### config.mk
export PLATFORM = asap7
export DESIGN_NAME = gpc3103_bist
export DESIGN_NICKNAME = d
export VERILOG_FILES = /design/src/rtl/gpc3103_pkg.sv /design/src/rtl/gpc3103_ref_sum.sv /design/src/rtl/gpc3103_bist.sv
export SDC_FILE = /design/constraint.sdc
export NUM_CORES = 1
export LEC_CHECK = 0
export BUFFER_PORTS_ARGS = -buffer_cell BUFx2_ASAP7_75t_R
export CORE_ASPECT_RATIO = 2
export CORE_MARGIN = 2
export CORE_UTILIZATION = 35
export CORNER = BC
export CTS_BUF_LIST = BUFx8_ASAP7_75t_R
export CTS_CLUSTER_SIZE = 14
export DETAILED_ROUTE_END_ITERATION = 10
export GPL_TIMING_DRIVEN = 0
export HOLD_SLACK_MARGIN = 10.0
export PLACE_DENSITY_LB_ADDON = 0.05
export SLEW_MARGIN = 5
export SYNTH_ARGS = -nofsm -noshare
export SYNTH_HDL_FRONTEND = slang
export SYNTH_SLANG_ARGS = --single-unit
### constraint.sdc
# times in ps, capacitances in fF
create_clock -name clk -period 655 [get_ports clk]
set_input_delay 131 -clock clk [delete_from_list [all_inputs] [get_ports clk]]
set_output_delay 131 -clock clk [all_outputs]
set_load 5 [all_outputs]
### src/rtl/gpc3103_pkg.sv
// Shared constants, FSM states and delay-line entry type for the gpc3103 BIST.
// The weights here define the reference sum that the GPC under test must match.
package gpc3103_pkg;

  localparam int VEC_W   = 7;
  localparam int DST_W   = 5;
  localparam int SRC0_W  = 3;
  localparam int SRC2_W  = 1;
  localparam int SRC3_W  = 3;
  localparam int W0      = 1;
  localparam int W2      = 4;
  localparam int W3      = 8;
  localparam int NUM_VEC = 128;

  typedef enum logic [1:0] {
    IDLE,
    RUN,
    DRAIN,
    DONE
  } state_e;

  typedef struct packed {
    logic             valid;
    logic [VEC_W-1:0] vec;
    logic [DST_W-1:0] exp;
  } line_entry_t;

  function automatic logic [DST_W-1:0] popcnt3(input logic [2:0] bits);
    return DST_W'(bits[0]) + DST_W'(bits[1]) + DST_W'(bits[2]);
  endfunction

endpackage

### src/rtl/gpc3103_ref_sum.sv
// Reference model of the gpc3103_5 compressor: vec {src3,src2,src0} -> weighted sum.
// Purely combinational so it can also serve as a golden model in other benches.
module gpc3103_ref_sum
  import gpc3103_pkg::*;
(
  input  logic [VEC_W-1:0] vec,
  output logic [DST_W-1:0] exp
);

  always_comb begin
    exp = popcnt3(vec[2:0]) * DST_W'(W0)
        + DST_W'(vec[3])    * DST_W'(W2)
        + popcnt3(vec[6:4]) * DST_W'(W3);
  end

endmodule

### src/rtl/gpc3103_bist.sv
// BIST controller: sweeps all 128 vectors into a GPC under test, compares each
// returned dst against the reference sum after DUT_LATENCY cycles, reports results.
module gpc3103_bist
  import gpc3103_pkg::*;
#(
  parameter int DUT_LATENCY = 0,
  parameter int ERR_W       = 8
) (
  input  logic                clk,
  input  logic                rst_n,
  input  logic                start,
  output logic [SRC0_W-1:0]   src0,
  output logic [SRC2_W-1:0]   src2,
  output logic [SRC3_W-1:0]   src3,
  input  logic [DST_W-1:0]    dst,
  output logic                busy,
  output logic                done,
  output logic                pass,
  output logic [ERR_W-1:0]    err_cnt,
  output logic [VEC_W-1:0]    fail_vec,
  output logic [DST_W-1:0]    fail_dst,
  output logic [DST_W-1:0]    fail_exp
);

  localparam logic [VEC_W-1:0] LAST_VEC   = VEC_W'(NUM_VEC - 1);
  localparam logic [2:0]       DRAIN_LAST = 3'((DUT_LATENCY > 0) ? DUT_LATENCY - 1 : 0);

  state_e            state_q, state_d;
  logic [VEC_W-1:0]  vec_q, vec_d;
  logic [2:0]        drain_q, drain_d;
  logic [ERR_W-1:0]  err_q, err_d;
  logic [VEC_W-1:0]  fail_vec_q, fail_vec_d;
  logic [DST_W-1:0]  fail_dst_q, fail_dst_d;
  logic [DST_W-1:0]  fail_exp_q, fail_exp_d;

  logic [DST_W-1:0]  ref_exp;
  line_entry_t       in_entry;
  line_entry_t       tap;

  gpc3103_ref_sum u_ref_sum (
    .vec (vec_q),
    .exp (ref_exp)
  );

  always_comb begin
    in_entry.valid = (state_q == RUN);
    in_entry.vec   = vec_q;
    in_entry.exp   = ref_exp;
  end

  // Delay line aligns each expected value with the GPC's dst; bypassed when combinational.
  if (DUT_LATENCY > 0) begin : g_line
    line_entry_t line_q [DUT_LATENCY];
    line_entry_t line_d [DUT_LATENCY];

    always_comb begin
      line_d[0] = in_entry;
      for (int i = 1; i < DUT_LATENCY; i++) begin
        line_d[i] = line_q[i-1];
      end
    end

    // NOTE: only the valid bits are reset; vec/exp are don't-care while invalid,
    // so leaving them unreset keeps the shift register free of reset fan-out.
    always_ff @(posedge clk) begin
      if (!rst_n) begin
        for (int i = 0; i < DUT_LATENCY; i++) begin
          line_q[i].valid <= 1'b0;
        end
      end else begin
        line_q <= line_d;
      end
    end

    assign tap = line_q[DUT_LATENCY-1];
  end else begin : g_no_line
    assign tap = in_entry;
  end

  // NOTE: every signal written here gets a default first, so no path leaves it
  // unassigned and no latch can be inferred.
  always_comb begin
    state_d    = state_q;
    vec_d      = vec_q;
    drain_d    = drain_q;
    err_d      = err_q;
    fail_vec_d = fail_vec_q;
    fail_dst_d = fail_dst_q;
    fail_exp_d = fail_exp_q;

    case (state_q)
      IDLE, DONE: begin
        if (start) begin
          state_d    = RUN;
          vec_d      = '0;
          err_d      = '0;
          fail_vec_d = '0;
          fail_dst_d = '0;
          fail_exp_d = '0;
        end
      end
      RUN: begin
        vec_d = vec_q + VEC_W'(1);
        if (vec_q == LAST_VEC) begin
          state_d = (DUT_LATENCY > 0) ? DRAIN : DONE;
          drain_d = '0;
        end
      end
      DRAIN: begin
        if (drain_q == DRAIN_LAST) begin
          state_d = DONE;
        end else begin
          drain_d = drain_q + 3'd1;
        end
      end
      default: state_d = IDLE;
    endcase

    // Tap is never valid in IDLE/DONE, so this cannot collide with the clear above.
    if (tap.valid && (dst != tap.exp)) begin
      err_d = err_q + ERR_W'(1);
      if (err_q == '0) begin
        fail_vec_d = tap.vec;
        fail_dst_d = dst;
        fail_exp_d = tap.exp;
      end
    end
  end

  // NOTE: state is updated with non-blocking assignments so every flop samples
  // the pre-edge values regardless of statement order.
  always_ff @(posedge clk) begin
    if (!rst_n) begin
      state_q    <= IDLE;
      vec_q      <= '0;
      drain_q    <= '0;
      err_q      <= '0;
      fail_vec_q <= '0;
      fail_dst_q <= '0;
      fail_exp_q <= '0;
    end else begin
      state_q    <= state_d;
      vec_q      <= vec_d;
      drain_q    <= drain_d;
      err_q      <= err_d;
      fail_vec_q <= fail_vec_d;
      fail_dst_q <= fail_dst_d;
      fail_exp_q <= fail_exp_d;
    end
  end

  always_comb begin
    src0     = (state_q == RUN) ? vec_q[2:0] : '0;
    src2     = (state_q == RUN) ? vec_q[3:3] : '0;
    src3     = (state_q == RUN) ? vec_q[6:4] : '0;
    busy     = (state_q == RUN) || (state_q == DRAIN);
    done     = (state_q == DONE);
    pass     = done && (err_q == '0);
    err_cnt  = err_q;
    fail_vec = fail_vec_q;
    fail_dst = fail_dst_q;
    fail_exp = fail_exp_q;
  end

endmodule
# ---- Word-level counts from Yosys, hierarchy flattened
# Index checks and enable logic that the tools add are counted.
dict set report word_totals {
  reg_bits 37
  input_bits 8
  output_inout_bits 35
  word_cells 67
}
dict set report op_classes {
  n_addsub 9
  n_eq_ne 9
  n_mux 27
  n_reduce_logical 15
}
# cell n
set ops {}
lappend ops {{$mux W5} 8}
lappend ops {{$mux W7} 5}
lappend ops {{$mux W8} 3}
lappend ops {{$pmux W7 S2} 1}
lappend ops {{$mux W3} 4}
lappend ops {{$add A8 B1 Y8 const B} 1}
lappend ops {{$logic_not A8 Y1} 1}
lappend ops {{$reduce_bool A2 Y1} 4}
lappend ops {{$add A7 B1 Y7 const B} 1}
lappend ops {{$eq A7 B7 Y1 const B} 1}
lappend ops {{$mux W2} 3}
lappend ops {{$ne A2 B2 Y1 const B} 3}
lappend ops {{$pmux W2 S3} 1}
lappend ops {{$pmux W3 S2} 1}
lappend ops {{$reduce_and A3 Y1} 2}
lappend ops {{$add A5 B1 Y5} 1}
lappend ops {{$add A5 B3 Y5} 1}
lappend ops {{$add A5 B5 Y5} 1}
lappend ops {{$ne A5 B5 Y1} 1}
lappend ops {{$add A1 B1 Y2} 2}
lappend ops {{$eq A2 B2 Y1 const B} 2}
lappend ops {{$reduce_and A2 Y1} 2}
lappend ops {{$add A3 B1 Y3 const B} 1}
lappend ops {{$logic_not A3 Y1} 1}
lappend ops {{other kinds (8)} 9}

# ---- Logic depth before layout (Yosys ltp)
dict set report depth {
  depth_word 8
  depth_mapped 8
  ltp_nobuf 6
}

# ---- By module
# From an unflattened synthesis, not the netlist that was laid out.
dict set report unflattened {
  hier_cells 263
  hier_area_um2 31.362
}
# mod n_inst cells_per_inst area_each_um2 seq_area_each_um2
set modules_own_cells {}
lappend modules_own_cells {gpc3103_bist 1 256 30.589 10.789}
lappend modules_own_cells {gpc3103_ref_sum 1 7 0.773 0.000}

# ---- Worst setup path after synthesis
# Ideal clock, no wire load.
dict set report synth_path {
  kind {reg-to-reg}
  from {register vec_q[5]}
  to {register fail_dst_q[0] (netlist: fail_dst[0])}
  setup_time_ps 15.0
  t_arrival_ps 269.9
  t_required_ps 640.0
  setup_slack_ps 370.1
  path_stages_with_launch 9
  n_path_buf 2
  synth_period_minus_slack_ps 284.9
  path_cell_list {DFFHQNx1 INVx1 FAx1 AO22x1 OR4x1 BUFx3 OAI21x1 BUFx6f AO21x2}
}
dict set report synth_between {
  elab_chain_cells 6
}
# element line_no
set synth_rtl {}
lappend synth_rtl {{start, declared} gpc3103_bist.sv:29} ;# logic [VEC_W-1:0] vec_q, vec_d;
lappend synth_rtl {{start signal, assigned} gpc3103_bist.sv:143} ;# vec_q <= vec_d;
lappend synth_rtl {{$add A1 B1 Y2} gpc3103_pkg.sv:29} ;# return DST_W'(bits[0]) + DST_W'(bits[1]) + DST_W'(bits[2]);
lappend synth_rtl {{$add A2 B1 Y2} gpc3103_pkg.sv:29}
lappend synth_rtl {{$add A5 B5 Y5} gpc3103_ref_sum.sv:13} ;# + popcnt3(vec[6:4]) * DST_W'(W3);
lappend synth_rtl {{$ne A5 B5 Y1} gpc3103_bist.sv:120} ;# if (tap.valid && (dst != tap.exp)) begin
lappend synth_rtl {{$logic_and A1 B1 Y1} gpc3103_bist.sv:120}
lappend synth_rtl {{$mux W5} gpc3103_bist.sv:120}
lappend synth_rtl {{end signal, assigned} gpc3103_bist.sv:147} ;# fail_dst_q <= fail_dst_d;
lappend synth_rtl {{end, declared} gpc3103_bist.sv:33} ;# logic [DST_W-1:0] fail_dst_q, fail_dst_d;
# No other way between the ends.
# A chain may end at the register's enable or synchronous reset.

# ---- Worst setup path in the final report
dict set report layout_path {
  from {register state_q[0]}
  to {output port src0[1]}
}
dict set report layout_between {
  elab_chain_cells 2
}
# element line_no
set layout_rtl {}
lappend layout_rtl {{start, declared} gpc3103_bist.sv:28} ;# state_e state_q, state_d;
lappend layout_rtl {{start signal, assigned} gpc3103_bist.sv:142} ;# state_q <= state_d;
lappend layout_rtl {{$eq A2 B1 Y1} gpc3103_bist.sv:153} ;# src0 = (state_q == RUN) ? vec_q[2:0] : '0;
lappend layout_rtl {{$mux W3} gpc3103_bist.sv:153}
lappend layout_rtl {{end, declared} gpc3103_bist.sv:12} ;# output logic [SRC0_W-1:0] src0,
# No other way between the ends.

==> results.md <==
- Flop pwr share: 44.6%
- Largest net degree at the start of global routing: 12
- Share of power burned in the clock network: 37.7%
- Die Outline Area: 201 sq um
- Maximum clock skew at final layout: 1.90 ps
- Leakage power summed over all cells: 28.1 nW
- Vias post-DR: 2891
- Final WL: 931 microns
- Count of unique library cells instantiated by Yosys: 38
- Vias per cell: 6.44
- CP endpoint kind: output pin
- Cell at the root of the clock tree: BUFx8
- Unrepaired setup endpoints after global routing: no
- Worst slack after detailed placement: 334 ps
- Number of antenna-violating nets in the routed design: 0
- Clock latency on the worst-skew pair: 37 ps
- Cells after synthesis: 297
- Boundary Pins: 43
- Core Box Area: 96.7 sq um
- Maximum operating frequency: 3060 MHz
- Post-synth net total: 307
- Flip-flop and latch count after synthesis: 37
- Worst-case headroom to the max-slew limit: 66.7%
- Overall die width: 11.1 microns
- Sw power: 55.3 uW
- Ratio of final minimum period to clock period: 49.8%
- # H-tree levels: 2
- Total Routing Usage GR: 5.57%
- Number of buffers inserted during clock tree synthesis: 5
- Status: completed
- Crit start category: flip-flop
- Die Span Y: 18.2 microns
- Critical path, cell by cell: INVx1 -> BUFx2 -> BUFx2 -> AND3x1 -> BUFx2
- Worst-margin pin slew: 107 ps
- Minimum hold slack: 53.4 ps
- Internal power: 144 uW
- Crit-path most repeated cell: BUFx2
- Final routed DRC violation total: 0
- Final hold violation count: 0
- Area added between synthesis and finish: 20.6%
- Final setup viols: 0
- Routed wire length on M4: 60 microns
- Peak supply drop: 1.09 mV
- DRT iter0 DRCs: 69
- Longest Clk Path Bufs: 2
- Detailed-routed wire length on M3: 518 microns
- Slowest Stage Delay on Critical Path: 46 ps
- Part of the power in combinational logic: 17.7%
- PostCTS Resize Cnt: 0
- Power density normalized to cell area: 4710 nW/um^2
- Estimated wirelength of the detail-placed design: 725 microns
- Cell with the biggest individual delay on the critical path: DFFHQNx1
- 1st-pass router iterations: 3
- Crit path time final: 326 ps
- Clk sinks: 37
- Top_reg_cell synth: DFFHQNx1
- Type of the most critical hold path: flip-flop to flip-flop
- TritonCTS clock tree: done
- GPL Wtd Cong: 0.540
- Worst Path Required: 524 ps
- Per-instance average area after synthesis: 0.118 sq um
- Switching fraction of total power: 27.7%
- Number of nets in the layout: 356
- Initial standard-cell utilization of the core: 36.3%
- Final number of max-transition violations: 0
- Final-layout setup total negative slack: 0 ps
- Number of antenna repair diodes: 0
- Worst path setup slack after routing: 329 ps
- Part of the Yosys area used for sequential elements: 30.8%
- Post CTS Setup Buffer Count: 0
- Count of maximum capacitance violations: 0
- Number of buffers added to fix hold violations after cts: 0
- Number of global-route vias before repair: 2637
- Critical path arrival: 195 ps
- Wire length of the first global-routing pass: 1.40 mm
- Clk pin slew, worst setup/hold paths: 13 ps
- Maximum net fanout on the critical path: 10
- Synth warnings: 1
- # port buffers: 42
- Share of post-route cells with drive strength above 1: 43.2%
- Grt ovf: 0
- Post-synth ARST share: 0%
- Routed wirelength normalized by instance count: 2.07 microns
- Area of the mapped netlist: 35.1 sq um
- Num rows: 51
- DRT M2 WL: 327 microns
- Startpoint-to-endpoint class of the critical path: flip-flop to output pin
## worst paths after layout
path	start	end	slack [ps]	cells past startpoint
worst min-delay path	fail_exp[3]	fail_exp[3]	53	3
worst max-delay path	state_q[0]	src0[1]	329	5
worst min register to register	fail_exp[3]	fail_exp[3]	53	3
worst max register to register	vec_q[0]	fail_vec[5]	338	8
## state kept, by name, indices dropped and copies added, names as in the netlist
name      flops
state_q       2
drain_q       3
vec_q         7
fail_vec      7
fail_dst      5
err_cnt       8
fail_exp      5
## cells in the mapped netlist, drive strengths merged, types with 2 or more instances
master	n	area share, %
OR3	2	0.54
OA22	2	0.83
AO21	27	7.2
AOI22	2	0.83
XNOR2	2	0.96
AO32	4	1.3
OR5	5	1.7
BUF	24	5.9
NOR2	7	1.7
OR2	4	1.0
OA21	7	2.0
AND3	38	9.5
OAI22	2	0.83
FA	2	1.2
AO221	5	2.1
OR4	6	1.7
OAI21	3	1.0
AND5	4	1.3
AND4	7	2.1
DFFHQN	37	31
INV	42	5.2
AND2	28	7.0
NAND2	7	1.7
XOR2	2	0.92
OA211	19	6.3
AOI211	3	1.5
## power by group through the flow
stage	registers (mW)	logic (mW)	clock network, mW
after floorplan	0.0915	0.0277	0
after global placement	0.0915	0.0354	0
after detailed placement	0.0916	0.0354	0
after CTS	0.0889	0.0355	0.0763
after global routing	0.0889	0.0369	0.0787
final	0.0888	0.0353	0.0751
## cells in the final DEF, fill, tap and decap left out, types with 5 or more instances in the layout
| master | count |
|---|---|
| BUFx2 | 60 |
| INVx1 | 43 |
| AND3x1 | 38 |
| DFFHQNx1 | 37 |
| AND2x2 | 28 |
| OA211x2 | 19 |
| AO21x1 | 17 |
| AO21x2 | 10 |
| NOR2x1 | 7 |
| NAND2x1 | 7 |
| OA21x2 | 7 |
| AND4x1 | 6 |
| OR4x1 | 6 |
| BUFx8 | 6 |
| AO221x1 | 5 |
| OR5x1 | 5 |
## per-stage QoR
step / cell area (sq um) / power (mW) / cells / util [%]
floorplan: 35.1 / 0.119 / 297 / -
global placement: 41.1 / 0.127 / 441 / 42.5
detailed placement: 41.1 / 0.127 / 441 / 42.5
CTS: 42.3 / 0.201 / 449 / 43.7
global route: 42.3 / 0.204 / 449 / 43.7
finish: 42.3 / 0.199 / 449 / 43.7
## cell type report
| type | count | area, sq um |
|---|---|---|
| buffer | 24 | 2.07 |
| clock inverter | 2 | 0.117 |
| inverter | 42 | 1.84 |
| timing repair buffer | 42 | 3.06 |
| sequential | 37 | 10.8 |
| tap | 102 | 2.97 |
| clock buffer | 6 | 1.05 |
| multi-input combinational | 194 | 20.4 |
| fill | 537 | 54.4 |
## layer usage
layer	GRT usage [%]	share of wire [%]	vias to the layer above
M1	-	-	1139
M2	9.91	35	1611
M3	13.3	56	121
M4	1.83	6.4	20
M5	1.60	2.7	0
M6	0	0	0
M7	0	0	-
## kinds of logic after synthesis
kind of cell / count (synthesis) / synth area share [%]
DFF: 37 / 30.8
buffers and inverters: 66 / 11.1
AOI/OAI and AO/OA: 78 / 25.9
adders and majority gates: 3 / 1.54
and+or+nand+nor: 109 / 28.8
xor gates and xnor gates: 4 / 1.87
## critical path: cells and delay by family, from the launching register on
| kind | cells | cell delay, ps |
|---|---|---|
| simple gates | 1 | 22 |
| flops | 1 | 46 |
| buf+inv | 4 | 89 |
Power figures use the tool's default switching activity.
